==> src/rtl/mem_access_arbiter.sv <==
// mem_access_arbiter: two-port arbiter in front of a single-ported word memory.
// Each accepted request takes three cycles: IDLE (sample and latch), ACCESS
// (grant pulse and memory strobes) and RESP (rvalid pulse).
// Optional feature: define MEM_ARB_ROUND_ROBIN_EN to alternate the winner on
// simultaneous requests. When it is undefined, port 0 always wins a tie.
// Every output is forced low while rst is high. This keeps a reset that lands
// in an ACCESS cycle from issuing a store.
module mem_access_arbiter (
    input  logic        clk,
    input  logic        rst,
    input  logic        req0,
    input  logic        we0,
    input  logic [3:0]  addr0,
    input  logic [31:0] wdata0,
    output logic        gnt0,
    output logic        rvalid0,
    output logic [31:0] rdata0,
    input  logic        req1,
    input  logic        we1,
    input  logic [3:0]  addr1,
    input  logic [31:0] wdata1,
    output logic        gnt1,
    output logic        rvalid1,
    output logic [31:0] rdata1,
    output logic [3:0]  mem_addr,
    output logic [31:0] mem_write_data,
    output logic        mem_ldr_str_en,
    output logic        mem_load_en,
    output logic        mem_store_en,
    input  logic [31:0] mem_read_data,
    output logic        busy
);

    typedef enum logic [1:0] {
        ST_IDLE   = 2'd0,
        ST_ACCESS = 2'd1,
        ST_RESP   = 2'd2
    } state_t;

    state_t      r_state;
    state_t      w_state_nxt;
    logic        w_accept;
    logic        w_win;
    logic        r_win;
    logic        r_we;
    logic [3:0]  r_addr;
    logic [31:0] r_wdata;
    logic [31:0] r_rdata0;
    logic [31:0] r_rdata1;
    logic        w_access;
    logic        w_resp;

`ifdef MEM_ARB_ROUND_ROBIN_EN
    // r_last holds the most recently granted port. Reset value 1 gives port 0 the first tie.
    logic        r_last;

    // Tie goes to the port that was not granted last.
    assign w_win = (req0 && req1) ? ~r_last : ~req0;

    // Pointer tracks the port of each accepted request.
    always_ff @(posedge clk) begin
        if (rst) begin
            r_last <= 1'b1;
        end else if (w_accept) begin
            r_last <= w_win;
        end
    end
`else
    // Fixed priority: port 0 wins whenever it is requesting.
    assign w_win = ~req0;
`endif

    // Next-state logic: sample requests only in IDLE; ACCESS and RESP last one cycle each.
    always_comb begin
        w_state_nxt = r_state;
        w_accept    = 1'b0;
        case (r_state)
            ST_IDLE: begin
                if (req0 || req1) begin
                    w_state_nxt = ST_ACCESS;
                    w_accept    = 1'b1;
                end else begin
                    w_state_nxt = ST_IDLE;
                end
            end
            ST_ACCESS: w_state_nxt = ST_RESP;
            ST_RESP:   w_state_nxt = ST_IDLE;
            default:   w_state_nxt = ST_IDLE;
        endcase
    end

    // State register.
    always_ff @(posedge clk) begin
        if (rst) begin
            r_state <= ST_IDLE;
        end else begin
            r_state <= w_state_nxt;
        end
    end

    // Latch the winner's command when a request is accepted; hold it otherwise.
    always_ff @(posedge clk) begin
        if (rst) begin
            r_win   <= 1'b0;
            r_we    <= 1'b0;
            r_addr  <= 4'h0;
            r_wdata <= 32'h0;
        end else if (w_accept) begin
            r_win   <= w_win;
            r_we    <= w_win ? we1 : we0;
            r_addr  <= w_win ? addr1 : addr0;
            r_wdata <= w_win ? wdata1 : wdata0;
        end
    end

    // Capture load data into the winner's result register at the end of ACCESS.
    always_ff @(posedge clk) begin
        if (rst) begin
            r_rdata0 <= 32'h0;
            r_rdata1 <= 32'h0;
        end else if ((r_state == ST_ACCESS) && !r_we) begin
            if (r_win) begin
                r_rdata1 <= mem_read_data;
            end else begin
                r_rdata0 <= mem_read_data;
            end
        end
    end

    assign w_access       = (r_state == ST_ACCESS) && !rst;
    assign w_resp         = (r_state == ST_RESP) && !rst;

    assign gnt0           = w_access && !r_win;
    assign gnt1           = w_access && r_win;
    assign rvalid0        = w_resp && !r_win;
    assign rvalid1        = w_resp && r_win;
    assign busy           = (r_state != ST_IDLE) && !rst;
    assign mem_ldr_str_en = w_access;
    assign mem_load_en    = w_access && !r_we;
    assign mem_store_en   = w_access && r_we;
    assign mem_addr       = rst ? 4'h0 : r_addr;
    assign mem_write_data = rst ? 32'h0 : r_wdata;
    assign rdata0         = rst ? 32'h0 : r_rdata0;
    assign rdata1         = rst ? 32'h0 : r_rdata1;

endmodule

==> config.mk <==
export PLATFORM = asap7
export DESIGN_NAME = mem_access_arbiter
export DESIGN_NICKNAME = d
export VERILOG_FILES = /design/src/rtl/mem_access_arbiter.sv
export SDC_FILE = /design/constraint.sdc
export NUM_CORES = 1
export LEC_CHECK = 0
export CAP_MARGIN = 40
export CORE_MARGIN = 0.75
export CORE_UTILIZATION = 60
export CORNER = TC
export CTS_CLUSTER_DIAMETER = 20
export DETAILED_ROUTE_END_ITERATION = 10
export DONT_BUFFER_PORTS = 1
export PLACE_DENSITY = 0.78
export SLEW_MARGIN = 40
export SYNTH_ARGS = -nofsm -noshare
export SYNTH_HDL_FRONTEND = slang
export SYNTH_SLANG_ARGS = --single-unit
export TNS_END_PERCENT = 20
==> constraint.sdc <==
# times in ps, capacitances in fF
create_clock -name clk -period 310 [get_ports clk]
set_input_delay 31 -clock clk [delete_from_list [all_inputs] [get_ports clk]]
set_output_delay 31 -clock clk [all_outputs]
set_load 2 [all_outputs]
Yosys cells after proc, flatten, opt, wreduce, memory -nomap -nowiden
Index checks and enable logic that the tools add are counted.
{ "op_classes": {"n_reduce_logical": 18, "n_eq_ne": 2, "mux": 11, "bitwise": 2} }
{ "op_table": {"columns": ["operator", "count"], "rows": [
  ["$mux W32", 4],
  ["$logic_and A1 B1 Y1", 10],
  ["$mux W4", 2],
  ["$mux W1", 4],
  ["$pmux W2 S2", 1],
  ["$reduce_and A2 Y1", 2],
  ["$logic_not A1 Y1", 3],
  ["$eq A2 B1 Y1 const B", 1],
  ["$eq A2 B2 Y1 const B", 1],
  ["$logic_not A2 Y1", 1],
  ["$not A1 Y1", 2],
  ["$reduce_bool A2 Y1", 1],
  ["$logic_or A1 B1 Y1", 1]
]} }
{ "totals": {"output_inout_bits": 108, "word_cells": 40, "reg_bits": 104, "in_bits": 110} }

Logic depth before layout (Yosys ltp)
Gate-level depths: netlist (run 1).
{ "logic_depth": {"ltp_word": 3, "mapped_depth": 7, "ltp_nobuf": 4} }

Least setup slack after synthesis (run 1)
OpenSTA, ideal clock, no wires.
{ "synth_path": {"path_kind": "register to register", "start": "register r_win", "end": "register r_rdata1[20]", "period_less_slack_ps": 227.3, "n_path_buf": 1, "path_stages_with_launch": 6, "required_ps": 290.0, "path_slack_ps": 82.7, "t_arrival_ps": 207.3, "setup_time_ps": 20.0, "path_cell_list": "DFFHQNx1 INVx1 AND4x1 BUFx2 AND3x1 AO21x1"} }
{ "synth_via": {"elab_chain_cells": 1} }
{ "synth_rtl": {"columns": ["element", "line", "text"], "rows": [
  ["start, declared", "44", "logic r_win;"],
  ["start signal, assigned", "109", "r_win <= w_win;"],
  ["$reduce_and A2 Y1 (no line)", null, null],
  ["end signal, assigned", "123", "r_rdata1 <= mem_read_data;"],
  ["end, declared", "49", "logic [31:0] r_rdata1;"]
]} }
Every way passes these cells.
A chain may end at the register's enable or synchronous reset.

Worst setup path after layout (run 1)
{ "layout_path": {"start": "register r_win", "end": "register r_rdata1[25]"} }
Same word-level chain as after synthesis.

==> impl_metrics.toml, run 1 <==
[status]
run_status = "finished, final reports clean"

[logic_synthesis]
ys_warn_count = 1
synth_fa_ha_area_frac = 0
yosysSeqAreaShare = 0.418
synthTopCellsByArea = "DFFHQNx1, NOR2x1, AOI211x1, AND3x1, AO21x1"
synth.largest_area_cell = "DFFHQNx1"
synth_comb_area_leader = "simple AND/OR/NAND/NOR gates"
synth_seq_cells = 104
syn_area_sq_um = 72.5
synth_top_area_share = 0.418
yosys.area_share.simple = 0.265
synth_nets = 670
synth_cells = 560
ys_types = 20
synth-xor-area-share = 0
synth_compound_area_frac = 0.231
synth.avg_cell_area_sq_um = 0.129

[global_routing]
grt_max_degree = 85
grt_pass1_wl_um = 2450
grt_overflow = 0
grt_usage = 0.123
grt_pass1_vias = 5057

[setup_path]
worstPathArrival_ps = 338
cp_top_family = "buffers and inverters"
crit_type = "flip-flop to flip-flop"
crit_slowest_cell = "DFFHQNx1"
crit_fanout = 32
crit_chain = "INVx1, AND4x1, BUFx3, AND3x1, BUFx2, AO21x1, BUFx2"
cp.depth = 7
path_buf_inv = 4
end_kind = "flip-flop"
worst_ep_required_time_ps = 365
start_kind = "flip-flop"
reg2regPathDepth = 7
crit_top_cell = "BUFx2"
cpPeakStageDelay_ps = 76

[route]
drt_iter0_drc = 129
drc = 0
num_vias = 5810
first_pass_iters = 4
via_per_inst = 7.15
wl_um = 1740
wl_per_cell_um = 2.14
antenna_left = 0

[sta]
drv_slew = 0
tns_ps = 0
finalHoldViolCount = 0
slew-limit-headroom = 0.483
layout_min_cycle_time_ps = 283
fmax_mhz = 3530
finalClockSkew_ps = 3.18
setup_viol = 0
setup_slack_ps = 27.0
rsz0062_at_grt = "no"
holdWs_ps = 2.71
tightest_slew_ps = 165
min_period_over_period = 0.913

[place]
placed_cells = 594
pre_cts_ws_ps = 50.3
place_congestion = 0.567
portBuffers = 0
dpl.hpwl_um = 951

[finish]
final_nets = 840
fin_cells = 813
seq_area_sq_um = 30.3
multi_input_area_sq_um = 36.1
final_core_util = 0.748
nFillCells = 498
syn2layout_area_growth_pct = 22.1
diodes = 0
drive_gt1_frac = 0.371

[clocking]
numCtsBuffers = 9
clk_latency_ps = 65
clk_pin_slew_ps = 28
cts_tree = "built"
clock_path_buffers = 2
post-cts-setup-buffer-count = 0
htreeDepth = 3
cts_sinks = 104
cts_root_buf = "BUFx4"

[pwr]
ir_drop_v = 0.00690
p_leak_nw = 75.4
powerDensity_nw_per_um2 = 9630

[worst_hold_path]
holdCritPathClass = "primary input to flip-flop"
hold_depth = 4

[floorplanning]
dieArea_sq_um = 156
ios = 218
core_area_sq_um = 118
fp.dieW_um = 12.5
row_count = 40
start_util = 0.612
dieHeight_um = 12.5

[run]
cap_violations = 0
==> final cells by class <==
type                    count  area share
clock buffers              13      0.0171
clock inverters             1     0.00132
multi-input cells         360       0.407
flip-flops and latches    104       0.343
inverters                  44      0.0219
well taps                  80      0.0264
repair buffers            211       0.183
==> routing by layer <==
metal / vias to the layer above / routed length (um) / GRT usage
M1: 2220 / - / -
M2: 2936 / 535 / 0.262
M3: 526 / 830 / 0.231
M4: 128 / 271 / 0.0621
M5: 0 / 101 / 0.0499
M6: 0 / 0 / 0
M7: - / 0 / 0
==> cell families (layout without fill, tap and decap cells) <==
family | count (synthesis) | in the layout
buf+inv | 97 | 269
simple gates | 218 | 218
flops | 104 | 104
compound gates | 141 | 142
==> tightest hold or removal path: stages <==
cell and delay (ps):
NAND2x1 6, OA211x2 22, BUFx2 17, AOI211x1 9
==> Yosys cell counts, drive strengths merged <==
master and n:
DFFHQN 104, NOR2 101, AND3 67, AO21 64, BUF 53, INV 44
NAND2 40, AOI211 37, OA211 37, AND2 5, AND4 4, AO221 1
OA21 1, OAI21 1, OR4 1
==> sequential cells by signal (all words and copies together) (netlist names) <==
name,cells
r_rdata1,32
r_wdata,32
r_state,2
r_win,1
r_rdata0,32
r_addr,4
r_we,1
==> final timing paths <==
kind                                  start      endpoint  slack, ps
worst min-delay path             wdata0[29]   r_wdata[29]          3
worst min register to register  r_wdata[29]   r_wdata[29]         60
worst max-delay path                  r_win  r_rdata1[25]         27
worst max register to register        r_win  r_rdata1[25]         27
==> layout by cell type, fill, tap and decap left out, types with 2 or more instances in the layout <==
cell,n
BUFx2,201
DFFHQNx1,103
NOR2x1,101
AND3x1,67
AO21x1,64
INVx1,43
NAND2x1,40
OA211x2,37
AOI211x1,37
BUFx4,9
BUFx3,6
AND2x2,4
AND4x1,3
OA21x2,2
BUFx10,2
BUFx16f,2
BUFx6f,2
==> power by group <==
group,switching [mW],internal (mW)
registers,0.0193,0.434
logic,0.0918,0.0888
clock network,0.128,0.0911
total,0.239,0.613
==> timing repair <==
item,4_1_cts,5_1_grt
hold endpoints to repair,102,58
setup endpoints to repair,0,9
hold buffers,122,80
==> metrics by stage <==
stage / total power [mW] / cell area, sq um
floorplan: 0.593 / 72.5
global placement: 0.577 / 71.3
detailed placement: 0.578 / 71.3
CTS: 0.829 / 81.9
global route: 0.873 / 88.5
finish: 0.853 / 88.5
Power figures use the tool's default switching activity.
==> inputs of run 2 (changes only) <==
--- a/config.mk
+++ b/config.mk
@@ -12,7 +12,7 @@
 export CTS_CLUSTER_DIAMETER = 20
 export DETAILED_ROUTE_END_ITERATION = 10
 export DONT_BUFFER_PORTS = 1
-export PLACE_DENSITY = 0.78
+export PLACE_DENSITY_LB_ADDON = 0.1
 export SLEW_MARGIN = 40
 export SYNTH_ARGS = -nofsm -noshare
 export SYNTH_HDL_FRONTEND = slang
==> run 2 against run 1 <==
Net effect:
- die area stayed put
- first-iteration DRC count is 20% higher
- clock power is 9% higher
- combinational power is 3% lower
- worst hold slack worse by 0.97 ps
==> impl_metrics.toml, run 2 (same netlist as run 1, synthesis figures left out) <==
[status]
run_status = "finished, final reports clean"

[route]
drc = 0
antenna_left = 0
drt_iter0_drc = 155
wl_um = 1630
num_vias = 5653
wl_per_cell_um = 2.03
via_per_inst = 7.07
first_pass_iters = 4

[finish]
syn2layout_area_growth_pct = 21.1
final_nets = 826
final_common_cell = "BUFx2"
layout_common_cells = "BUFx2, DFFHQNx1, NOR2x1"
largestRegisters = "r_rdata0: 32 flops, r_rdata1: 32 flops, r_wdata: 32 flops"
nFillCells = 539
drive_gt1_frac = 0.360
diodes = 0

[setup_path]
reg2regPathDepth = 6
worstReg2RegEnd = "r_wdata[15]"
path_buf_inv = 2
crit_fanout = 38
crit_slowest_cell = "DFFHQNx2"
timing.rr.start = "r_state[1]"
cpPeakStageDelay_ps = 81
end_kind = "flip-flop"
cp_top_family = "compound AO/OA/AOI/OAI gates"
worstPathArrival_ps = 354
crit_top_cell = "BUFx2"
worst_ep_required_time_ps = 364
crit_chain = "AND2x4, OA21x2, OA211x2, BUFx2, AOI211x1, BUFx2"
start_kind = "flip-flop"
rrSetupSlack_ps = 10
crit_type = "flip-flop to flip-flop"

[floorplanning]
core_area_sq_um = 118
start_util = 0.612
row_count = 40
fp.dieW_um = 12.5
dieHeight_um = 12.5
ios = 218
dieArea_sq_um = 156

[global_routing]
grt_pass1_vias = 5129
grt_overflow = 0
grt_usage = 0.121
grt_pass1_wl_um = 2430
grt_max_degree = 87

[run]
cap_violations = 0

[sta]
slew-limit-headroom = 0.472
finalClockSkew_ps = 3.62
drv_slew = 0
tns_ps = 0
setup_slack_ps = 10.2
holdWs_ps = 1.75
rsz0062_at_grt = "no"
tightest_slew_ps = 169
finalHoldViolCount = 0
setup_viol = 0
layout_min_cycle_time_ps = 300
fmax_mhz = 3340
min_period_over_period = 0.967

[clocking]
cts_root_buf = "BUFx4"
clock_path_buffers = 2
post-cts-setup-buffer-count = 0
cts_sinks = 104
htreeDepth = 3
clk_pin_slew_ps = 28
cts_tree = "built"
clk_latency_ps = 64
numCtsBuffers = 9

[pwr]
powerDensity_nw_per_um2 = 9860
ir_drop_v = 0.00651
power_mw = 0.866
p_leak_nw = 74.6

[place]
pre_cts_ws_ps = 52.0
place_congestion = 0.592
dpl.hpwl_um = 949
portBuffers = 0

[worst_hold_path]
hold_depth = 4
min_to = "r_wdata[26]"
hp-start = "wdata0[26]"
holdCritPathClass = "primary input to flip-flop"
[run 2: changes by cell type in the layout (fill, tap and decap cells not counted)]
cell     change
BUFx16f      -2
BUFx8        +1
BUFx2       -12
OA21x2       -1
INVx3        +1
INVx6        -1
BUFx24       +2
BUFx10       -1
BUFx6f       +2
BUFx3        -2
[run 2: per-layer routing]
layer  GRT usage  up-vias  routed length (um)
M1             -     2191                   -
M2         0.258     2832                 525
M3         0.231      493                 755
M4        0.0548      137                 231
M5        0.0501        0                 113
M6             0        0                   0
M7             0        -                   0
[run 2: timing repair]
| action | in CTS | in global routing |
|---|---|---|
| hold endpoints to repair | 102 | 50 |
| hold buffers | 124 | 65 |
| setup endpoints to repair | 0 | 1 |
[run 2: worst max-delay path by stage]
| stage | from | end | cells after the start | slack, ps |
|---|---|---|---|---|
| finish | r_state[1] | r_wdata[15] | 6 | 10 |
| global placement | r_state[1] | r_wdata[27] | 4 | 53 |
| global route | r_state[1] | r_wdata[15] | 6 | 0.8 |
| CTS | r_state[1] | r_wdata[15] | 6 | 12 |
| detailed placement | r_state[1] | r_wdata[24] | 4 | 52 |
| floorplan | r_win | r_rdata1[20] | 5 | 83 |
[run 2: report_power, final]
group	switching [mW]	internal (mW)	total [mW]
Sequential	0.0189	0.434	0.452
Combinational	0.0895	0.0857	0.175
Clock	0.126	0.112	0.238
[run 2: worst min-delay path, stage by stage]
cell,delay [ps]
NAND2x1,5
OA211x2,21
BUFx2,17
AOI211x1,8
[run 2: metrics by stage]
step,instance area [sq um],std cells,utilization
final,87.8,800,0.742
after global routing,87.8,800,0.742
after detailed placement,71.5,595,0.604
after global placement,71.5,595,0.604
after floorplan,72.5,560,-
after CTS,82.6,734,0.698
[run 2: layout make-up]
type | instances | area [sq um] | share of cell area
clock buffer | 14 | 1.82 | 0.0208
timing repair buffer | 198 | 15.4 | 0.175
multi-input combinational | 359 | 36.0 | 0.410
sequential | 104 | 30.3 | 0.345
clock inverter | 1 | 0.0729 | 0.000830
tap | 80 | 2.33 | 0.0266
inverter | 44 | 1.94 | 0.0221
==> inputs of run 3 (changes only) <==
--- a/config.mk
+++ b/config.mk
@@ -7,13 +7,13 @@
 export LEC_CHECK = 0
 export CAP_MARGIN = 40
 export CORE_MARGIN = 0.75
-export CORE_UTILIZATION = 60
+export CORE_UTILIZATION = 55
 export CORNER = TC
 export CTS_CLUSTER_DIAMETER = 20
 export DETAILED_ROUTE_END_ITERATION = 10
 export DONT_BUFFER_PORTS = 1
-export PLACE_DENSITY_LB_ADDON = 0.1
-export SLEW_MARGIN = 40
+export PLACE_DENSITY_LB_ADDON = 0.12
+export SLEW_MARGIN = 30
 export SYNTH_ARGS = -nofsm -noshare
 export SYNTH_HDL_FRONTEND = slang
 export SYNTH_SLANG_ARGS = --single-unit
==> run 3 against run 2 <==
Net effect:
- count of clock-buffer cells in the layout is the same
- power increased by 5.1%
- non-clock buffer count rose by 46
- via count rose by 5.1%
- worst hold slack better by 0.32 ps
- worst setup slack better by 18 ps
- critical path type unchanged
- critical path depth unchanged
- clock power grew 12%
- global-route usage fell by 0.40 points
- largest cell class unchanged
==> impl_metrics.toml, run 3 (same netlist as run 1, synthesis figures left out) <==
[status]
run_status = "finished, final reports clean"

[finish]
diodes = 0
largestRegisters = "r_rdata0: 32 flops, r_rdata1: 32 flops, r_wdata: 32 flops"
final_nets = 873
drive_gt1_frac = 0.400
syn2layout_area_growth_pct = 25.8
fin_area_sq_um = 91.2
layout_common_cells = "BUFx2, DFFHQNx1, NOR2x1"
final_common_cell = "BUFx2"

[pwr]
p_int_mw = 0.662
powerDensity_nw_per_um2 = 9970
seq_power_share = 0.497
p_sw_mw = 0.248
power_frac_clock = 0.293
ir_drop_v = 0.00388
swShare = 0.272
pwr-share-comb = 0.209
p_leak_nw = 78.4

[sta]
setup_slack_ps = 28.4
tns_ps = 0
drv_slew = 0
layout_min_cycle_time_ps = 282
min_period_over_period = 0.908
finalHoldViolCount = 0
rsz0062_at_grt = "no"
tightest_slew_ps = 175
setup_viol = 0
fmax_mhz = 3550
slew-limit-headroom = 0.453
finalClockSkew_ps = 4.06

[clocking]
cts_tree = "built"
post-cts-setup-buffer-count = 0
cts_root_buf = "BUFx4"
cts_sinks = 104
htreeDepth = 3
numCtsBuffers = 9
clock_path_buffers = 2
clk_pin_slew_ps = 30
clk_latency_ps = 66

[place]
postPlaceCellArea_sq_um = 71.6
pre_cts_ws_ps = 51.7
dpl.hpwl_um = 971
portBuffers = 0
place_congestion = 0.562

[global_routing]
grt_max_degree = 78
grt_overflow = 0
grt_pass1_vias = 5212
grt_usage = 0.117
grt_pass1_wl_um = 2490

[floorplanning]
ios = 218
start_util = 0.559
dieHeight_um = 13.0
dieArea_sq_um = 169
core_area_sq_um = 130
row_count = 42
fp.dieW_um = 13.0

[route]
drt_iter0_drc = 170
wl_per_cell_um = 2.05
wl_m4_um = 237
wl_um = 1750
via_per_inst = 6.98
drc = 0
m3_length_um = 847
antenna_left = 0
first_pass_iters = 4
num_vias = 5944
wl_m2_um = 569

[setup_path]
crit_type = "flip-flop to flip-flop"
worstPathArrival_ps = 338
end_kind = "flip-flop"
crit_fanout = 19
worst_ep_required_time_ps = 366
start_kind = "flip-flop"

[run]
cap_violations = 0

[worst_hold_path]
holdCritPathClass = "primary input to flip-flop"
[run 3: timing repair]
action / 4_1_cts / 5_1_grt
setup endpoints to repair: 0 / 18
hold endpoints to repair: 102 / 56
hold buffers: 124 / 111
[run 3: final cells by class]
| class | count | area, sq um |
|---|---|---|
| fill | 610 | 38.6 |
| clock buffer | 14 | 2.06 |
| sequential | 104 | 30.3 |
| clock inverter | 2 | 0.175 |
| tap | 84 | 2.45 |
| timing repair buffer | 244 | 18.2 |
| inverter | 44 | 1.94 |
| multi-input combinational | 360 | 36.1 |
[run 3: worst paths after layout]
path	endpoint	startpoint	cells after the start	slack, ps
hold / removal	r_rdata1[11]	rst	2	2
setup reg to reg	r_wdata[27]	r_state[1]	6	28
setup / recovery	r_wdata[27]	r_state[1]	6	28
hold reg to reg	r_wdata[13]	r_wdata[13]	1	61
[run 3: critical path: stages, from the launching register on]
cell and delay [ps]:
DFFHQNx2 81, AND2x4 35, OA21x2 37, OA211x2 49, BUFx2 21, AOI211x1 17, BUFx2 26
[run 3: power by group through the flow]
stage	logic, mW	clock network (mW)	registers [mW]
3_3_place_gp	0.109	0	0.469
5_1_grt	0.199	0.280	0.454
4_1_cts	0.158	0.268	0.452
3_5_place_dp	0.110	0	0.469
6_report	0.190	0.267	0.452
2_1_floorplan	0.126	0	0.467
[run 3: layer usage]
metal  global-route usage  share of wire
M5                 0.0441          0.054
M7                      0              0
M3                  0.229           0.48
M4                 0.0594           0.14
M2                  0.241           0.33
M6                      0              0
[run 3: through the flow]
| step | hold slack [ps] | instances | power (mW) | util |
|---|---|---|---|---|
| global route | 1.69 | 852 | 0.933 | 0.702 |
| global placement | 40.5 | 600 | 0.578 | 0.551 |
| floorplan | 49.5 | 560 | 0.593 | - |
| finish | 2.07 | 852 | 0.910 | 0.702 |
| CTS | -26.5 | 740 | 0.878 | 0.639 |
| detailed placement | 41.6 | 600 | 0.579 | 0.551 |
